<file path="config.mk">
export PLATFORM = asap7
export DESIGN_NAME = queue_pop_packer_flat
export DESIGN_NICKNAME = d
export VERILOG_FILES = /design/src/rtl/queue_pop_packer_pkg.sv /design/src/rtl/queue_pop_packer_if.sv /design/src/rtl/queue_pop_packer_lanes.sv /design/src/rtl/queue_pop_packer.sv /design/src/flat_wrapper.sv
export SDC_FILE = /design/constraint.sdc
export NUM_CORES = 1
export LEC_CHECK = 0
export ABC_AREA = 1
export BUFFER_PORTS_ARGS = -buffer_cell BUFx2_ASAP7_75t_R
export CAP_MARGIN = 20
export CORE_ASPECT_RATIO = 1.2
export CORE_MARGIN = 1.2
export CORE_UTILIZATION = 54
export CORNER = TC
export DETAILED_ROUTE_END_ITERATION = 10
export GPL_ROUTABILITY_DRIVEN = 0
export PLACE_DENSITY = 0.82
export SLEW_MARGIN = 10
export SYNTH_ARGS = -nofsm -noshare
export SYNTH_HDL_FRONTEND = slang
export SYNTH_SLANG_ARGS = --single-unit
</file>
<file path="constraint.sdc">
# times in ps, capacitances in fF
create_clock -name clk -period 275 [get_ports clk]
set_input_delay 13.75 -clock clk [delete_from_list [all_inputs] [get_ports clk]]
set_output_delay 13.75 -clock clk [all_outputs]
set_load 0.5 [all_outputs]
</file>
<file path="src/rtl/queue_pop_packer_pkg.sv">
// Shared types and defaults for the queue pop-side packer.
// Lane-count width helper keeps counters sized to p_pack+1 states.
package op_centric_queues_v1_pkg;

    typedef enum logic {
        FILL  = 1'b0,
        DRAIN = 1'b1
    } state_e;

    localparam int P_BITWIDTH_DEF = 32;
    localparam int P_PACK_DEF     = 4;
    localparam int P_TIMEOUT_DEF  = 16;

    function automatic int cnt_width(input int pack);
        return $clog2(pack + 1);
    endfunction

    typedef logic [$clog2(P_PACK_DEF+1)-1:0] cnt_def_t;

endpackage

</file>
<file path="src/rtl/queue_pop_packer_if.sv">
// Pop-front and wide-beat handshake bundle for queue_pop_packer.
// master = packer side, slave = queue/sink side.
interface queue_pop_packer_if #(
    parameter int p_bitwidth = 32,
    parameter int p_pack     = 4
);
    logic                         pop_front_en;
    logic                         pop_front_rdy;
    logic [p_bitwidth-1:0]        pop_front_data;
    logic                         flush;
    logic                         out_val;
    logic                         out_rdy;
    logic [p_pack*p_bitwidth-1:0] out_data;
    logic [p_pack-1:0]            out_keep;

    modport master (
        output pop_front_en, out_val, out_data, out_keep,
        input  pop_front_rdy, pop_front_data, flush, out_rdy
    );

    modport slave (
        input  pop_front_en, out_val, out_data, out_keep,
        output pop_front_rdy, pop_front_data, flush, out_rdy
    );
endinterface

</file>
<file path="src/rtl/queue_pop_packer_lanes.sv">
// p_pack-lane register array; a written lane sets its keep bit.
// clr_i zeroes all lanes and keep bits so unfilled lanes read 0.
module v1_PackLaneRegs #(
    parameter int W  = 32,
    parameter int N  = 4,
    parameter int IW = 2
) (
    input  logic            clk,
    input  logic            clr_i,
    input  logic            we_i,
    input  logic [IW-1:0]   idx_i,
    input  logic [W-1:0]    data_i,
    output logic [N*W-1:0]  lanes_o,
    output logic [N-1:0]    keep_o
);
    logic [N-1:0][W-1:0] lane_q;
    logic [N-1:0]        keep_q;

    always_ff @(posedge clk) begin
        if (clr_i) begin
            lane_q <= '0;
            keep_q <= '0;
        end else if (we_i) begin
            lane_q[idx_i] <= data_i;
            keep_q[idx_i] <= 1'b1;
        end
    end

    assign lanes_o = lane_q;
    assign keep_o  = keep_q;
endmodule

</file>
<file path="src/rtl/queue_pop_packer.sv">
// Packs p_pack queue entries into one wide valid/ready beat; flush emits partials.
// Optional PACKER_TIMEOUT_EN: auto-flush after p_timeout idle FILL cycles.
module queue_pop_packer
    import op_centric_queues_v1_pkg::*;
#(
    parameter int p_bitwidth = P_BITWIDTH_DEF,
    parameter int p_pack     = P_PACK_DEF,
    parameter int p_timeout  = P_TIMEOUT_DEF
) (
    input  logic clk,
    input  logic rst,
    queue_pop_packer_if.master bus
);
    localparam int CW = cnt_width(p_pack);
    localparam int IW = (p_pack > 1) ? $clog2(p_pack) : 1;
    localparam logic [CW-1:0] LAST = CW'(p_pack - 1);

    state_e              state_q;
    logic [CW-1:0]       cnt_q;
    logic                val_q;
    logic [p_pack-1:0]   keep_q;
    logic                pop;
    logic                fl;
    logic                go_drain;
    logic                hs;
    logic                clr;
    logic                tmo_fire;
    logic [p_pack-1:0]   lane_keep;
    logic [p_pack-1:0]   pop_bit;

    assign pop      = (state_q == FILL) && bus.pop_front_rdy;
    assign fl       = bus.flush || tmo_fire;
    assign pop_bit  = pop ? (p_pack'(1) << cnt_q) : '0;
    assign go_drain = (pop && (cnt_q == LAST))
                   || (fl && ((cnt_q != '0) || pop));
    assign hs       = val_q && bus.out_rdy;
    assign clr      = !rst || hs;

`ifdef PACKER_TIMEOUT_EN
    localparam int TW = $clog2(p_timeout + 1);
    localparam logic [TW-1:0] TLAST = TW'(p_timeout - 1);

    logic [TW-1:0] tmo_q;
    logic          idle;

    assign idle     = (state_q == FILL) && (cnt_q != '0) && !pop;
    assign tmo_fire = idle && (tmo_q == TLAST);

    always_ff @(posedge clk) begin
        if (!rst)
            tmo_q <= '0;
        else if (idle && !tmo_fire)
            tmo_q <= tmo_q + 1'b1;
        else
            tmo_q <= '0;
    end
`else
    assign tmo_fire = 1'b0;
`endif

    // Keep is latched on DRAIN entry, folding in a same-cycle pop.
    always_ff @(posedge clk) begin
        if (!rst) begin
            state_q <= FILL;
            cnt_q   <= '0;
            val_q   <= 1'b0;
            keep_q  <= '0;
        end else begin
            unique case (state_q)
                FILL: begin
                    if (go_drain) begin
                        state_q <= DRAIN;
                        cnt_q   <= '0;
                        val_q   <= 1'b1;
                        keep_q  <= lane_keep | pop_bit;
                    end else if (pop) begin
                        cnt_q <= cnt_q + 1'b1;
                    end
                end
                DRAIN: begin
                    if (bus.out_rdy) begin
                        state_q <= FILL;
                        val_q   <= 1'b0;
                        keep_q  <= '0;
                    end
                end
                default: state_q <= FILL;
            endcase
        end
    end

    v1_PackLaneRegs #(
        .W  (p_bitwidth),
        .N  (p_pack),
        .IW (IW)
    ) u_lanes (
        .clk     (clk),
        .clr_i   (clr),
        .we_i    (pop),
        .idx_i   (cnt_q[IW-1:0]),
        .data_i  (bus.pop_front_data),
        .lanes_o (bus.out_data),
        .keep_o  (lane_keep)
    );

    assign bus.pop_front_en = pop;
    assign bus.out_val      = val_q;
    assign bus.out_keep     = keep_q;
endmodule

</file>
<file path="src/flat_wrapper.sv">
// flat-port wrapper written by rule: the top's interface ports become plain ports
module queue_pop_packer_flat import op_centric_queues_v1_pkg::*;
#(
    parameter int p_bitwidth = P_BITWIDTH_DEF,
    parameter int p_pack     = P_PACK_DEF,
    parameter int p_timeout  = P_TIMEOUT_DEF
)
  (clk, rst, bus_pop_front_en, bus_out_val, bus_out_data, bus_out_keep, bus_pop_front_rdy, bus_pop_front_data, bus_flush, bus_out_rdy);
  queue_pop_packer_if #(.p_bitwidth(p_bitwidth), .p_pack(p_pack)) bus_i ();
  input  logic clk;
  input  logic rst;
  output wire logic [$bits(bus_i.pop_front_en)-1:0] bus_pop_front_en;
  output wire logic [$bits(bus_i.out_val)-1:0] bus_out_val;
  output wire logic [$bits(bus_i.out_data)-1:0] bus_out_data;
  output wire logic [$bits(bus_i.out_keep)-1:0] bus_out_keep;
  input wire logic [$bits(bus_i.pop_front_rdy)-1:0] bus_pop_front_rdy;
  input wire logic [$bits(bus_i.pop_front_data)-1:0] bus_pop_front_data;
  input wire logic [$bits(bus_i.flush)-1:0] bus_flush;
  input wire logic [$bits(bus_i.out_rdy)-1:0] bus_out_rdy;
  assign bus_pop_front_en = bus_i.pop_front_en;
  assign bus_out_val = bus_i.out_val;
  assign bus_out_data = bus_i.out_data;
  assign bus_out_keep = bus_i.out_keep;
  assign bus_i.pop_front_rdy = bus_pop_front_rdy;
  assign bus_i.pop_front_data = bus_pop_front_data;
  assign bus_i.flush = bus_flush;
  assign bus_i.out_rdy = bus_out_rdy;
  queue_pop_packer #(.p_bitwidth(p_bitwidth), .p_pack(p_pack), .p_timeout(p_timeout)) u_core (.clk(clk), .rst(rst), .bus(bus_i));
endmodule
</file>
-- Word-level counts from Yosys, hierarchy flattened
Index checks and enable logic that the tools add are counted.
- output and inout port bits: 134
- input port bits: 37
- logic and storage cells: 49
- flip-flop bits (word level): 141
- mux-type cells: 17
- $add $sub $neg: 1
- reduce and logical (&&, ||, !) cells: 13
- shift operators: 1
- bitwise operators: 3
- magnitude comparators: 2
- eq/ne operators: 3
- operators with widths (cell ; count):
    $bwmux 128 ; 1
    $demux 32 s2 ; 1
    $mux 32 ; 1
    $mux 4 ; 3
    $or 4x4->4 ; 2
    $pmux 4 s2 ; 1
    $mux 3 ; 2
    $logic_and 1x1->1 ; 5
    $mux 1 ; 5
    $pmux 1 s2 ; 2
    $reduce_and 2->1 ; 2
    $shl 1x3->4 const A ; 1
    $add 3x1->3 const B ; 1
    $eq 3x2->1 const B ; 1
    $logic_or 1x1->1 ; 3
    $lt 2x3->1 const B ; 1
    $reduce_bool 3->1 ; 1
    $demux 1 s2 ; 1
    $ge 2x1->1 const B ; 1
    $ne 2x1->1 const B ; 1
    $ne 2x2->1 const B ; 1
    $reduce_bool 2->1 ; 1
    $logic_not 1->1 ; 1
    $not 1->1 ; 1

-- Depth between registers and ports, before layout
- depth in word-level cells: 7
- depth in mapped cells: 7
- depth with buffers taken out: 6

-- By module
A second synthesis with hierarchy kept.
- cells, all modules: 790
- area, all modules: 103.533 um2
- by module, submodules not included (module ; area each (um2) ; instances ; cells an instance ; sequential area each (um2)):
    v1_PackLaneRegs ; 94.128 ; 1 ; 717 ; 38.491
    queue_pop_packer ; 9.404 ; 1 ; 73 ; 2.624

-- Worst setup path before layout
No wires, ideal clock.
- path kind: register to register
- from: register u_core.state_q
- to: register u_core.keep_q[2], in the netlist u_core.bus.out_keep[2]
- required time: 253.4 ps
- setup time: 21.6 ps
- buffers on the path: 2
- arrival time: 209.4 ps
- path slack: 44.0 ps
- clock period less this slack: 231.0 ps
- stages on the path, launching flop included: 8
- cell sequence: DFFHQNx1 BUFx6f NAND2x2 OR3x2 BUFx3 OAI21x1 NAND2x1 AOI21x1
- cells in the longest elaborated chain, start to end: 7
- elaborated cells between the ends (all ways): 13
- those cells by class: eq/ne (2); mux (3); bitwise (2); reduce/logical (6)
- ends and longest elaborated chain (what ; line ; source):
    start, declared ; queue_pop_packer.sv:18 ; state_e state_q;
    start signal, assigned ; queue_pop_packer.sv:64 ; state_q <= FILL;
    start signal, assigned ; queue_pop_packer.sv:72 ; state_q <= DRAIN;
    start signal, assigned ; queue_pop_packer.sv:82 ; state_q <= FILL;
    parallel branches: the longest is 7 deep, another holds $mux 4 ; -- ;
    end signal, assigned ; queue_pop_packer.sv:75 ; keep_q <= lane_keep | pop_bit;
    end, declared ; queue_pop_packer.sv:21 ; logic [p_pack-1:0] keep_q;
Parallel ways; which one is timed is not known. The select of a mux whose other input is x is not followed.
A chain may end at the register's enable or synchronous reset.

-- Worst setup path after layout
- from: register u_core.cnt_q[0]
- to: register u_core.u_lanes.lane_q, in the netlist u_core.u_lanes.lanes_o[100]
- cells in the longest elaborated chain, start to end: 5
- elaborated cells between the ends (all ways): 6
- those cells by class: order compare (2); mux (3); reduce/logical (1)
- ends and longest elaborated chain (what ; line ; source):
    start, declared ; queue_pop_packer.sv:19 ; logic [CW-1:0] cnt_q;
    start signal, assigned ; queue_pop_packer.sv:77 ; cnt_q <= cnt_q + 1'b1;
    $lt 2x3->1 (not written as such) or $ge 2x1->1 (tied branches) ; queue_pop_packer_lanes.sv:24 ; lane_q[idx_i] <= data_i;
    $logic_and 1x1->1 (not written as such) ; queue_pop_packer_lanes.sv:24 ;
    $mux 32 (not written as such) ; queue_pop_packer_lanes.sv:24 ;
    $demux 32 s2 * ; queue_pop_packer_lanes.sv:24 ;
    $bwmux 128 * ; queue_pop_packer_lanes.sv:24 ;
    end signal, assigned by index ; queue_pop_packer_lanes.sv:24 ;
    end, declared ; queue_pop_packer_lanes.sv:16 ; logic [N-1:0][W-1:0] lane_q;
Mark *: on every way between the ends. The rest lies on a longest branch, timed or not.

==> results.md <==
- The flow ran to the end, and the final reports show no timing, DRC or antenna violations.
- In this run the standard cell core region covers ~150 µm².
- In this run the tool buffered the top-level ports with 170 buffer cells.
- Counting every net in the synthesized netlist gives slightly below 700.
- After routing, the total negative slack on setup checks comes to 0 ps.
- The total via count after detailed routing is roughly 6.6k.
- The clock slew at the register clock pins of the worst setup and hold paths is roughly 16 ps.
- The simple-gate share of the synthesized area is 0.0372.
- The largest individual stage delay along the critical path comes from the cell DFFHQNx1_ASAP7_75t_R.
- The async set-or-reset flop fraction in the synthesized netlist is 0.
- The post-placement cell area is around 97 µm².
- In the global route stage, overall resource usage came out at 0.109.
- Relative to the synthesized area, the layout overhead comes to 30.1%.
- The die covers around 220 µm².
- After detailed routing, the wire length on M2 is around 700 µm.
- 0 antenna diodes ended up in the layout.
- For the final database, setup skew stands at 6.23 ps.
- STA puts the critical path data required time at between 300 and 400 ps.
- Setup repair after global routing left no endpoint under its margin.
- The number of global-route vias before repair was 6227.
- In the finished design, the share of the clock period the worst path needs comes to 0.970.
- Measured against its own limit, the worst slew margin works out to 0.567.
- The highest layer used for signal routing is M5.
- The TritonCTS buffer count is 17.
- The kind of cell adding the most delay to the critical path is simple AND/OR/NAND/NOR gates.
- The initialized floorplan defines ~50 standard-cell rows.
- The sequential area share after synthesis is 0.493.
- The count of distinct cell types in the synthesized netlist is 23.
- In this run the number of H-tree levels came out at 4.
- The initial utilization of the core area, before any placement, comes to 0.559.
- Ranked by instance count, the synthesized netlist is headed by OA21x2_ASAP7_75t_R (263), INVx1_ASAP7_75t_R (146), DFFHQNx1_ASAP7_75t_R (141).
- The total leakage power is about 110 nW.
- In the final layout, the multi-input gates occupy roughly 32 µm².
- At the pin with the least slew margin, the transition time is 138 ps.
- The power density over the cells is about 15000 nW/µm².
- The detailed-routed wire length on M4 is 193 µm.
- The setup-violating endpoint count in the final report is 0.
- Ranked by total cell area, the synthesized netlist is headed by DFFHQNx1_ASAP7_75t_R (49%), OA21x2_ASAP7_75t_R (32%), INVx1_ASAP7_75t_R (7.7%).
- The die extent in y is about 16 µm.
- The adder-cell share of the synthesized area is 0.
- The remaining design rule violation count is 0.
- After synthesis the netlist holds a flip-flop and latch count of ~140.
- Of the cells placed in the final design, the portion with a size suffix greater than 1 is 0.635.
- In this run the cell area of the synthesized design comes to approximately 83 µm².
- By area, the combinational part of the netlist is dominated by compound AO/OA/AOI/OAI gates.
- Together, buffers and inverters on the worst path number 1.
- The clock net in this run drives a total of 141 sinks.
- The half-perimeter wire length of the detailed placement result is about 1400 µm.
- STA puts the critical path data arrival time at 342 ps.
- The wire length of the first global-routing pass is approximately 3100 µm.
- The compound-cell area share of the yosys netlist is 0.346.
- The number of failing hold endpoints at the final stage is 0.
- The global route total overflow is 0.
- Registers take between 40 and 50 µm².
- The signal on the critical path passes through NOR2x1 -> NAND2x2 -> INVx3 -> OA21x2.
- The first detailed-routing pass took 4 iterations.
- The worst min-delay path category is in2reg.
- The number of warnings reported in the yosys synthesis log is 1.
- The routed design has 1970 µm of wire.
- The category of the worst setup path launch point is a register.
- In this run the horizontal extent of the chip is 13.7 µm.
- The worst setup path is captured at a register.
- The first routing iteration left 120 violations.
- In the routed layout, each cell is associated on average with a via count of 6.64.
- The master cell of the clock root buffer is BUFx4_ASAP7_75t_R.
- The layout has 681 filler cells.
- The number of violations of the max-capacitance limit is 0.
- The parity-gate share of the synthesized area counting xor and xnor cells is 0.
- The final layout contains 916 nets.
- The post-synthesis instance total is 641.
- Entering global routing, the biggest net connects 72 pins.
- The count of nets left with antenna violations once routing finished came out at 0.
- Along the worst path, the maximum fanout reaches 33.
- The clock passes through at most 2 buffers.
- Across the VDD grid, the largest voltage drop is 8.42 mV.
- The most used flip-flop cell after synthesis is DFFHQNx1_ASAP7_75t_R.
- The final standard cell area without fillers is roughly 110 µm².
- Summed over all instances, the cell type with the most area after synthesis is DFFHQNx1_ASAP7_75t_R.
- The clock latency at the later pin of the worst-skew pair is between 80 and 90 ps.
- The CTS tree is built.
- The routed wirelength normalized by instance count is approximately 2 µm.
- The count of final max-slew check failures is 0.
- The critical path is of the reg2reg type.
- Derived from the worst setup path, the maximum achievable clock frequency is around 3800 MHz.
- The share of the synthesized area in the top cell type is 0.493.
- For this run, the slowest stage of the critical path takes about 76 ps.
- Yosys instantiated no cell more often than OA21x2_ASAP7_75t_R.
- The average instance in the mapped netlist occupies about 0.13 µm².
- The setup fix buffers added after clock tree synthesis is 0.
- For this design the top-level I/O count stands at 171.
- After detailed routing, the M3 layer carries between 900 and 1000 µm of wire.
- The time the worst path needs with I/O delays and setup is 267 ps.
==> cells in the final DEF, fill, tap and decap left out <==
cell / synthesis / routed
AO21x1_ASAP7_75t_R: 1 / 1
NAND2x1_ASAP7_75t_R: 5 / 5
INVx1_ASAP7_75t_R: 146 / 146
OAI22x1_ASAP7_75t_R: 1 / 1
BUFx2_ASAP7_75t_R: 14 / 247
DFFHQNx1_ASAP7_75t_R: 141 / 141
NAND3x1_ASAP7_75t_R: 5 / 5
AND4x1_ASAP7_75t_R: 1 / 1
BUFx24_ASAP7_75t_R: 0 / 4
BUFx4_ASAP7_75t_R: 0 / 1
AOI21x1_ASAP7_75t_R: 8 / 8
BUFx4f_ASAP7_75t_R: 0 / 3
BUFx6f_ASAP7_75t_R: 4 / 4
INVx5_ASAP7_75t_R: 1 / 2
INVx2_ASAP7_75t_R: 3 / 3
BUFx10_ASAP7_75t_R: 0 / 19
OA21x2_ASAP7_75t_R: 263 / 263
AND3x1_ASAP7_75t_R: 2 / 2
OAI21x1_ASAP7_75t_R: 7 / 7
OR3x2_ASAP7_75t_R: 2 / 2
BUFx3_ASAP7_75t_R: 23 / 11
OR3x1_ASAP7_75t_R: 2 / 2
INVx3_ASAP7_75t_R: 1 / 3
NOR3x1_ASAP7_75t_R: 1 / 1
NOR2x1_ASAP7_75t_R: 6 / 6
AND2x2_ASAP7_75t_R: 1 / 1
NAND2x2_ASAP7_75t_R: 3 / 3
==> through the flow <==
step                setup slack (ps)  std cells  total power [W]   util  hold WS, ps
finish                          8.34        990          0.00166  0.727         6.27
global route                    3.38        990          0.00169  0.727         2.20
CTS                             14.8        990          0.00166  0.727         4.97
detailed placement              14.6        883         0.000938  0.647         44.8
global placement                20.7        883         0.000934  0.647         43.7
floorplan                       44.0        641         0.000872      -         14.6
==> sequential cells by signal (all words and copies together) (netlist names) <==
name	count
u_core.bus.out_val	1
u_core.bus.out_keep	4
u_core.state_q	1
u_core.u_lanes.lanes_o	128
u_core.cnt_q	3
u_core.u_lanes.keep_o	4
==> logic make-up (layout without fill, tap and decap cells) <==
| logic type | after synthesis | in the layout |
|---|---|---|
| buffers and inverters | 192 | 443 |
| AND/OR/NAND/NOR | 28 | 28 |
| AO/OA/AOI/OAI | 280 | 280 |
| flip-flops | 141 | 141 |
==> final timing paths <==
| path | from | endpoint | slack (ps) | cells past startpoint |
|---|---|---|---|---|
| max reg2reg | u_core.cnt_q[0]$_SDFFE_PN0P_ | u_core.u_lanes.lanes_o[100]$_SDFFE_PP0P_ | 8 | 4 |
| min reg2reg | u_core.u_lanes.lanes_o[72]$_SDFFE_PP0P_ | u_core.u_lanes.lanes_o[72]$_SDFFE_PP0P_ | 68 | 2 |
| min | bus_pop_front_data[23] | u_core.u_lanes.lanes_o[55]$_SDFFE_PP0P_ | 6 | 5 |
| max | u_core.cnt_q[0]$_SDFFE_PN0P_ | u_core.u_lanes.lanes_o[100]$_SDFFE_PP0P_ | 8 | 4 |
==> timing repair <==
action | 4_1_cts | 5_1_grt
gates resized for setup | 0 | 0
endpoints found under the hold margin | 137 | 0
endpoints found under the setup margin | 0 | 0
hold buffers | 75 | 0
==> tightest hold or removal path, cell delays in order <==
cell	delay, ps
BUFx2_ASAP7_75t_R	15
BUFx2_ASAP7_75t_R	17
BUFx2_ASAP7_75t_R	20
OA21x2_ASAP7_75t_R	24
OA21x2_ASAP7_75t_R	15
==> per-layer routing <==
layer  vias up  GRT usage
M3         459      0.228
M2        3489      0.218
M1        2513          -
M6           0          0
M4         113     0.0425
M7           -          0
M5           0     0.0386
==> power breakdown <==
part	switching [W]	internal [W]	total (W)
sequential	0.0000122	0.000665	0.000678
combinational	0.000120	0.000143	0.000262
clock	0.000243	0.000476	0.000718
total	0.000374	0.00128	0.00166
==> cell type report <==
type / instances / share of cell area
tap: 98 / 0.0263
clock inverter: 3 / 0.00228
clock buffer: 29 / 0.0574
timing repair buffer: 260 / 0.179
inverter: 151 / 0.0621
sequential: 141 / 0.379
multi-input combinational: 308 / 0.294
No activity file was read; power rests on OpenSTA's default activity.
